<file path="config.mk">
export PLATFORM = ihp-sg13g2
export DESIGN_NAME = mat_loader
export DESIGN_NICKNAME = d
export VERILOG_FILES = /design/src/rtl/mat_loader_pkg.sv /design/src/rtl/mat_loader_bank.sv /design/src/rtl/mat_loader.sv
export SDC_FILE = /design/constraint.sdc
export NUM_CORES = 2
export LEC_CHECK = 0
export BUFFER_PORTS_ARGS = -buffer_cell sg13g2_buf_4
export CORE_AREA = 20 20 839 842
export DETAILED_ROUTE_END_ITERATION = 7
export DIE_AREA = 0 0 859 862
export PLACE_DENSITY = 0.41
export SYNTH_ARGS = -nofsm -noshare
export SYNTH_HDL_FRONTEND = slang
export SYNTH_SLANG_ARGS = --single-unit
</file>
<file path="constraint.sdc">
create_clock -name clk -period 1.29 [get_ports clk]
set_input_delay 0.0645 -clock clk [delete_from_list [all_inputs] [get_ports clk]]
set_output_delay 0.0645 -clock clk [all_outputs]
set_load 0.05 [all_outputs]
</file>
<file path="src/rtl/mat_loader_pkg.sv">
// Shared sizes and operand packing helpers for the matrix loader.
package mat_loader_pkg;

   localparam int unsigned DW          = 32;
   localparam int unsigned MAT_DIM     = 4;
   localparam int unsigned MAT_WORDS   = MAT_DIM * MAT_DIM;
   localparam int unsigned FRAME_WORDS = 2 * MAT_WORDS;
   localparam int unsigned IDX_W       = $clog2(FRAME_WORDS);
   localparam int unsigned BANK_IDX_W  = $clog2(MAT_WORDS);

   // Row-major element index of operand (row,col), both 1-based like m11..m44.
   function automatic int unsigned mat_idx(input int unsigned row, input int unsigned col);
      return (row - 1) * MAT_DIM + (col - 1);
   endfunction

   // Bit offset of operand (row,col) inside a flat MAT_WORDS*dw bus.
   function automatic int unsigned mat_off(input int unsigned row, input int unsigned col,
                                           input int unsigned dw);
      return mat_idx(row, col) * dw;
   endfunction

endpackage

</file>
<file path="src/rtl/mat_loader_bank.sv">
// 16-entry operand register bank: indexed write port, flat row-major read port.
module mat_bank #(
   parameter int unsigned DW = mat_loader_pkg::DW
) (
   input  logic                                    clk,
   input  logic                                    rst,
   input  logic                                    we,
   input  logic [mat_loader_pkg::BANK_IDX_W-1:0]   idx,
   input  logic [DW-1:0]                           wdata,
   output logic [mat_loader_pkg::MAT_WORDS*DW-1:0] rdata
);
   import mat_loader_pkg::*;

   logic [DW-1:0] regs [MAT_WORDS];

   // Element storage; cleared by reset, one word written per enabled cycle.
   always_ff @(posedge clk) begin
      if (!rst) begin
         for (int i = 0; i < int'(MAT_WORDS); i++) begin
            regs[i] <= '0;
         end
      end else if (we) begin
         regs[idx] <= wdata;
      end
   end

   // Flatten into the operand packing used on the matmul ports (m11 in the low word).
   for (genvar r = 1; r <= int'(MAT_DIM); r++) begin : g_row
      for (genvar c = 1; c <= int'(MAT_DIM); c++) begin : g_col
         assign rdata[mat_off(r, c, DW) +: DW] = regs[mat_idx(r, c)];
      end
   end

endmodule

</file>
<file path="src/rtl/mat_loader.sv">
// Stream-to-operand loader: collects 32-word frames (M then N) into a shadow
// bank and transfers them to held operand registers with a load pulse, while
// the next frame fills the shadow during the hold window.
module mat_loader #(
   parameter int unsigned DW          = mat_loader_pkg::DW,
   parameter int unsigned HOLD_CYCLES = 24
) (
   input  logic                                    clk,
   input  logic                                    rst,
   input  logic [DW-1:0]                           in_data,
   input  logic                                    in_valid,
   output logic                                    in_ready,
   input  logic                                    in_last,
   output logic [mat_loader_pkg::MAT_WORDS*DW-1:0] m_out,
   output logic [mat_loader_pkg::MAT_WORDS*DW-1:0] n_out,
   output logic                                    load,
   output logic                                    frame_rst,
   output logic                                    busy,
   output logic                                    err_frame
);
   import mat_loader_pkg::*;

   localparam int unsigned     HW       = (HOLD_CYCLES < 1) ? 1 : $clog2(HOLD_CYCLES + 1);
   localparam logic [IDX_W-1:0] LAST_IDX = IDX_W'(FRAME_WORDS - 1);
   localparam logic [HW-1:0]    HOLD_INIT = HW'(HOLD_CYCLES);

   logic [IDX_W-1:0]        wr_idx;
   logic                    shadow_full;
   logic [HW-1:0]           hold_cnt;

   logic                    accept;
   logic                    at_last;
   logic                    frame_end;
   logic                    frame_err;
   logic                    xfer;
   logic                    we_m;
   logic                    we_n;
   logic [MAT_WORDS*DW-1:0] shadow_m;
   logic [MAT_WORDS*DW-1:0] shadow_n;

   // Ready depends only on reset and the shadow state, never on in_valid.
   assign in_ready = rst & ~shadow_full;
   assign busy     = (hold_cnt != '0) | shadow_full;

   // Handshake, framing and transfer decode.
   always_comb begin
      accept    = 1'b0;
      at_last   = 1'b0;
      frame_end = 1'b0;
      frame_err = 1'b0;
      xfer      = 1'b0;
      we_m      = 1'b0;
      we_n      = 1'b0;

      accept    = in_valid & in_ready;
      at_last   = (wr_idx == LAST_IDX);
      frame_end = accept & in_last & at_last;
      frame_err = accept & (in_last ^ at_last);
      xfer      = shadow_full & (hold_cnt == '0);
      we_m      = accept & ~wr_idx[IDX_W-1];
      we_n      = accept &  wr_idx[IDX_W-1];
   end

   mat_bank #(.DW(DW)) u_shadow_m (
      .clk   (clk),
      .rst   (rst),
      .we    (we_m),
      .idx   (wr_idx[BANK_IDX_W-1:0]),
      .wdata (in_data),
      .rdata (shadow_m)
   );

   mat_bank #(.DW(DW)) u_shadow_n (
      .clk   (clk),
      .rst   (rst),
      .we    (we_n),
      .idx   (wr_idx[BANK_IDX_W-1:0]),
      .wdata (in_data),
      .rdata (shadow_n)
   );

   // Frame fill pointer, shadow-full flag and sticky framing error.
   // A bad frame restarts the pointer; its partial words are simply overwritten.
   always_ff @(posedge clk) begin
      if (!rst) begin
         wr_idx      <= '0;
         shadow_full <= 1'b0;
         err_frame   <= 1'b0;
      end else begin
         if (xfer) begin
            shadow_full <= 1'b0;
         end else if (frame_end) begin
            shadow_full <= 1'b1;
         end

         if (frame_err) begin
            err_frame <= 1'b1;
            wr_idx    <= '0;
         end else if (accept) begin
            wr_idx <= wr_idx + IDX_W'(1);
         end
      end
   end

   // Hold window: reloads on each transfer, counts down to zero and stays there.
   always_ff @(posedge clk) begin
      if (!rst) begin
         hold_cnt <= '0;
      end else if (xfer) begin
         hold_cnt <= HOLD_INIT;
      end else if (hold_cnt != '0) begin
         hold_cnt <= hold_cnt - HW'(1);
      end
   end

   // Held operands and the load/frame_rst pulses; operands move only on a transfer.
   always_ff @(posedge clk) begin
      if (!rst) begin
         m_out     <= '0;
         n_out     <= '0;
         load      <= 1'b0;
         frame_rst <= 1'b0;
      end else begin
         load      <= xfer;
         frame_rst <= xfer;
         if (xfer) begin
            m_out <= shadow_m;
            n_out <= shadow_n;
         end
      end
   end

endmodule
</file>
* After elaboration in Yosys (flattened, before gate mapping) *
Memory sizes are Yosys's and may differ from the RTL's. A register that Yosys moved wholly into a read port is not among the register bits.
Cells that the tools add are included.

word-level totals
  bits in registers = 13
  bits in writable memories = 1024
  input bits = 36
  output and inout bits = 1029
  logic and storage cells = 78
  memories kept = 2

memories
  memory           words  width  rd ports  clocked after Yosys merged registers in  write ports  RTL line               source
  u_shadow_m.regs  16     32     16        16                                       16           mat_loader_bank.sv:14  logic [DW-1:0] regs [MAT_WORDS];
  u_shadow_n.regs  16     32     16        16                                       16           mat_loader_bank.sv:14

operators by class
  add/subtract/negate cells = 2
  equality and inequality tests = 1
  multiplexer cells = 15
  bitwise operators = 13
  reductions and logical operators = 39

operators with widths
  kind                                                                 count
  32-bit two-way mux                                                   2
  32-bit OR reduction                                                  2
  1-bit zero test                                                      32
  5-bit two-way mux                                                    2
  1-bit two-way mux                                                    9
  1-bit AND                                                            8
  4-bit two-way mux                                                    2
  5-bit by 1-bit adder with 5-bit output (second input constant)       1
  5-bit equality test (second input constant)                          1
  5-bit zero test                                                      1
  5-bit nonzero test                                                   1
  5-bit by 1-bit subtractor with 5-bit output (second input constant)  1
  2-bit OR reduction                                                   2
  1-bit NOT                                                            3
  2-bit nonzero test                                                   1
  1-bit OR                                                             1
  1-bit XOR                                                            1

* Longest topological paths before layout *
  depth in word-level cells = 9
  depth in mapped cells = 9

* Hierarchy *
Synthesis repeated with hierarchy kept, for this count alone.

unflattened totals
  cells, all modules = 6898
  area total of the unflattened synthesis = 166453.0 um2

modules (own cells, without submodules)
  module      times used  cells each  area an instance (um2)  sequential area each (um2)
  mat_bank    2           1752        41932.6                 25082.3
  mat_loader  1           3394        82587.8                 50801.4

* Worst setup path before layout *
No wires, ideal clock.

  path type = register -> register
  start = register hold_cnt[4]
  end = register n_out[66] in the netlist's numbering, read port of u_shadow_n.regs
  library setup time = 117 ps
  data arrival time = 1039 ps
  setup slack = 134 ps
  cell stages (with the launch flop) = 10
  clock period less this slack = 1156 ps
  path through = dfrbpq_1 > buf_4 > nor3_2 > nand3_1 > buf_4 > buf_16 > buf_16 > buf_16 > mux2_1 > and2_1

between the ends
  cells in the longest elaborated chain, start to end = 2

ends and longest elaborated chain
  item                      RTL line           source
  start: declaration        mat_loader.sv:29   logic [HW-1:0] hold_cnt;
  start signal: assignment  mat_loader.sv:112  hold_cnt <= hold_cnt - HW'(1);
  5-bit zero test           mat_loader.sv:59   xfer = shadow_full & (hold_cnt == '0);
  1-bit AND                 mat_loader.sv:59
  end: declaration          mat_loader.sv:15   output logic [mat_loader_pkg::MAT_WORDS*DW-1:0] n_out,

Every way passes these cells.
A chain may end at the register's enable or synchronous reset.

==> results_dict.tcl <==
set metrics [dict create \
    switching_share_pct 15.8 \
    synth_commonest_cells "dfrbpq_1 (2061), nand2_1 (2023), o21ai_1 (1029), and2_1 (1026), mux2_1 (1026)" \
    yosysMostFrequentCell "dfrbpq_1" \
    cp-end-kind "register" \
    hold_class "input port to register" \
    cts_root_buf "buf_16" \
    die_w_um 859 \
    p_int_mw 128 \
    clock_power_share_pct 40.5 \
    placementRows 216 \
    ys_top_cells_by_area "dfrbpq_1 (60%), mux2_1 (11%), nand2_1 (8.8%)" \
    grt_pass1_vias 69000 \
    multi_input_area_mm2 0.0546 \
    cts_tree "done" \
    slew_violations 0 \
    die_area_mm2 0.740 \
    power_mw 152 \
    violations "max-fanout violations, negative setup slack" \
    h-tree-depth 6 \
    drtIter0Drc 2593 \
    synthSimpleGateAreaFrac_pct 15.1 \
    netlist_area_mm2 0.167 \
    routed-wl-metal3_um 252000 \
    fin_crit_sh_pct 111 \
    post_drt_wl_per_cell_um 41.4 \
    ys_ff_latch 2061 \
    start_util_pct 25.0 \
    path_clk_slew_ns 0.03 \
    cp-startpoint "wr_idx[0]" \
    final_hold_viol_count 0 \
    power_frac_seq_pct 57.1 \
    postSynthAreaPerCell_um2 20.8 \
    seq_area_frac_synth_pct 60.4 \
    boundaryPins 1065 \
    synth_comb_area_leader "simple AND/OR/NAND/NOR gates" \
    grt_usage_pct 8.62 \
    drive_gt1_share_pct 22.4 \
    tightest_slew_ns 0.321 \
    layout.nets 12400 \
    startpoint_type "register" \
    route.layer.metal2.wl_um 258000 \
    drc 0 \
    r2r-start "wr_idx[0]" \
    routabilityCongestion 0.563 \
    crit_fanout 8 \
    critPathArrivalTime_ns 1.79 \
    synth.distinct_cells 29 \
    grt-ovfl-total 0 \
    finalSetupViolations 1305 \
    ir_drop_uv 23200 \
    synth_top_area_share_pct 60.4 \
    ys_warn_count 1 \
    core_area_mm2 0.668 \
    viasPerCell 5.19 \
    path_class "register to register" \
    synth_compound_area_share_pct 5.64 \
    taps 0 \
    reg2reg_depth 11 \
    required_ns 1.64 \
    min_period_ns 1.43 \
    drv_fanout 8 \
    synthCells 8025 \
    utilization_pct 35.2 \
    powerDensity_mw_per_mm2 646 \
    synth_mux_area_share_pct 11.1 \
    fin_skew_ns 0.0324 \
    antenna_found_initial 18 \
    wl_metal4_um 4790 \
    crit_end "u_shadow_n.regs[6][4]" \
    die_h_um 862 \
    power_leakage_nw 29100 \
    cts.sinks 2061 \
    outcome "finished with violations" \
    area_growth_pct 40.7 \
    synthXorXnorAreaFrac_pct 0.00869 \
    register_area_mm2 0.101 \
    grt_pass1_wl_um 687000 \
    cts_buffer_depth 4 \
    n_fill_cell 41600 \
    drv_cap 0 \
    setup_slack_ns -0.143 \
    port_buffers 1064 \
    via_count 64600 \
    insertion_delay_ns 0.50 \
    synth_flop_cell "dfrbpq_1" \
    yosys.area.top_type "dfrbpq_1" \
    routed_wirelength_um 515000 \
    holdWs_ns 0.186 \
    slew_headroom_pct 87.2 \
    clock.fmax_mhz 698 \
    first_pass_iters 5 \
    rrSetupSlack_ns -0.14 \
    combPwrFrac_pct 2.4 \
    rsz0062_at_grt "yes" \
    hold_start "rst" \
    power_switching_mw 24.1 \
    hpwlAfterDp_um 411000 \
    timing.rr.end "u_shadow_n.regs[6][4]" \
    grt_max_degree 17 \
    postRouteAntennaNets 0 \
    numCtsBuffers 327 \
]
==> power by group through the flow <==
stage	Combinational [mW]	Sequential [mW]	Clock, mW
floorplan	1.49	87.5	0
global placement	3.43	87.5	0
detailed placement	3.44	87.5	0
CTS	3.59	86.8	62.2
global route	4.15	86.7	64.7
finish	3.61	86.8	61.5
==> critical path: stages, from the launching register on <==
cell and delay, ns:
dfrbpq_2 0.19, nand3b_1 0.14, buf_8 0.13, buf_8 0.08, buf_16 0.07, nor4_2 0.17
buf_8 0.16, buf_2 0.11, buf_16 0.08, buf_16 0.07, nand2_2 0.05, o21ai_1 0.05
==> worst min path at each step <==
stage | depth (start not counted) | to
3_3_place_gp | 2 | u_shadow_n.regs[15][9]
6_report | 8 | u_shadow_n.regs[14][10]
5_1_grt | 4 | u_shadow_n.regs[7][21]
3_5_place_dp | 2 | u_shadow_n.regs[15][7]
4_1_cts | 4 | u_shadow_n.regs[13][31]
2_1_floorplan | 3 | u_shadow_n.regs[0][10]
==> area by class of cell <==
type                    instances  area share, %
inverters                       4         0.0147
multi-input cells            5213           23.2
tie cells                    2061           6.36
flip-flops and latches       2061           43.0
clock buffers                 358           6.90
repair buffers               2710           20.5
diodes                         33         0.0764
==> flip-flops by register name, summed over array words and instances (netlist names) <==
register and flops:
shadow_full 1, u_shadow_m.regs 512, err_frame 1, n_out 512, m_out 512, frame_rst 1, wr_idx 5, hold_cnt 5
u_shadow_n.regs 512
==> through the flow <==
| stage | instances | setup TNS, ns | worst slack [ns] | cell area, um2 |
|---|---|---|---|---|
| 2_1_floorplan | 10100 | 0 | 0.134 | 182000 |
| 3_3_place_gp | 11800 | -161.48 | -0.237 | 203000 |
| 4_1_cts | 12300 | -139.84 | -0.211 | 228000 |
| 6_report | 12400 | -54.45 | -0.143 | 235000 |
| 5_1_grt | 12400 | -331.26 | -0.305 | 235000 |
| 3_5_place_dp | 11800 | -127.67 | -0.236 | 203000 |
==> cell families (layout without fill, tap and decap cells) <==
group / count (synthesis) / count (layout)
flops: 2061 / 2061
buf+inv: 750 / 3072
other cells: 1 / 2094
simple gates: 3148 / 3148
xor+xnor: 1 / 1
mux: 1026 / 1026
compound gates: 1038 / 1038
==> routing by layer <==
| metal | part of all wire [%] | vias up | global-route usage, % |
|---|---|---|---|
| Metal4 | 0.93 | 22 | 0.0514 |
| Metal2 | 50 | 29200 | 19.1 |
| Metal1 | - | 34800 | - |
| Metal3 | 49 | 561 | 15.6 |
| Metal5 | 0.028 | - | 0 |
==> cell usage in the layout, fill, tap and decap left out, drive strengths merged, types with 4 or more instances in the layout <==
cell	n
tiehi	2061
or2	4
nand2	2023
nand2b	8
and2	1026
buf	3029
nand3	35
inv	4
o21ai	1029
a21oi	7
dlygate4sd3	39
mux2	1026
nor4	33
dfrbpq	2061
nor3	5
antennanp	33
nor2	10
==> timing repair <==
item / 4_1_cts / 5_1_grt
endpoints found under the setup margin: 1781 / 2089
setup buffers: 108 / 118
resized for setup: 741 / 558
gates cloned: 0 / 0
hold buffers: 37 / 2
endpoints found under the hold margin: 555 / 2
pin swaps: 63 / 40
Power figures use the tool's default switching activity.
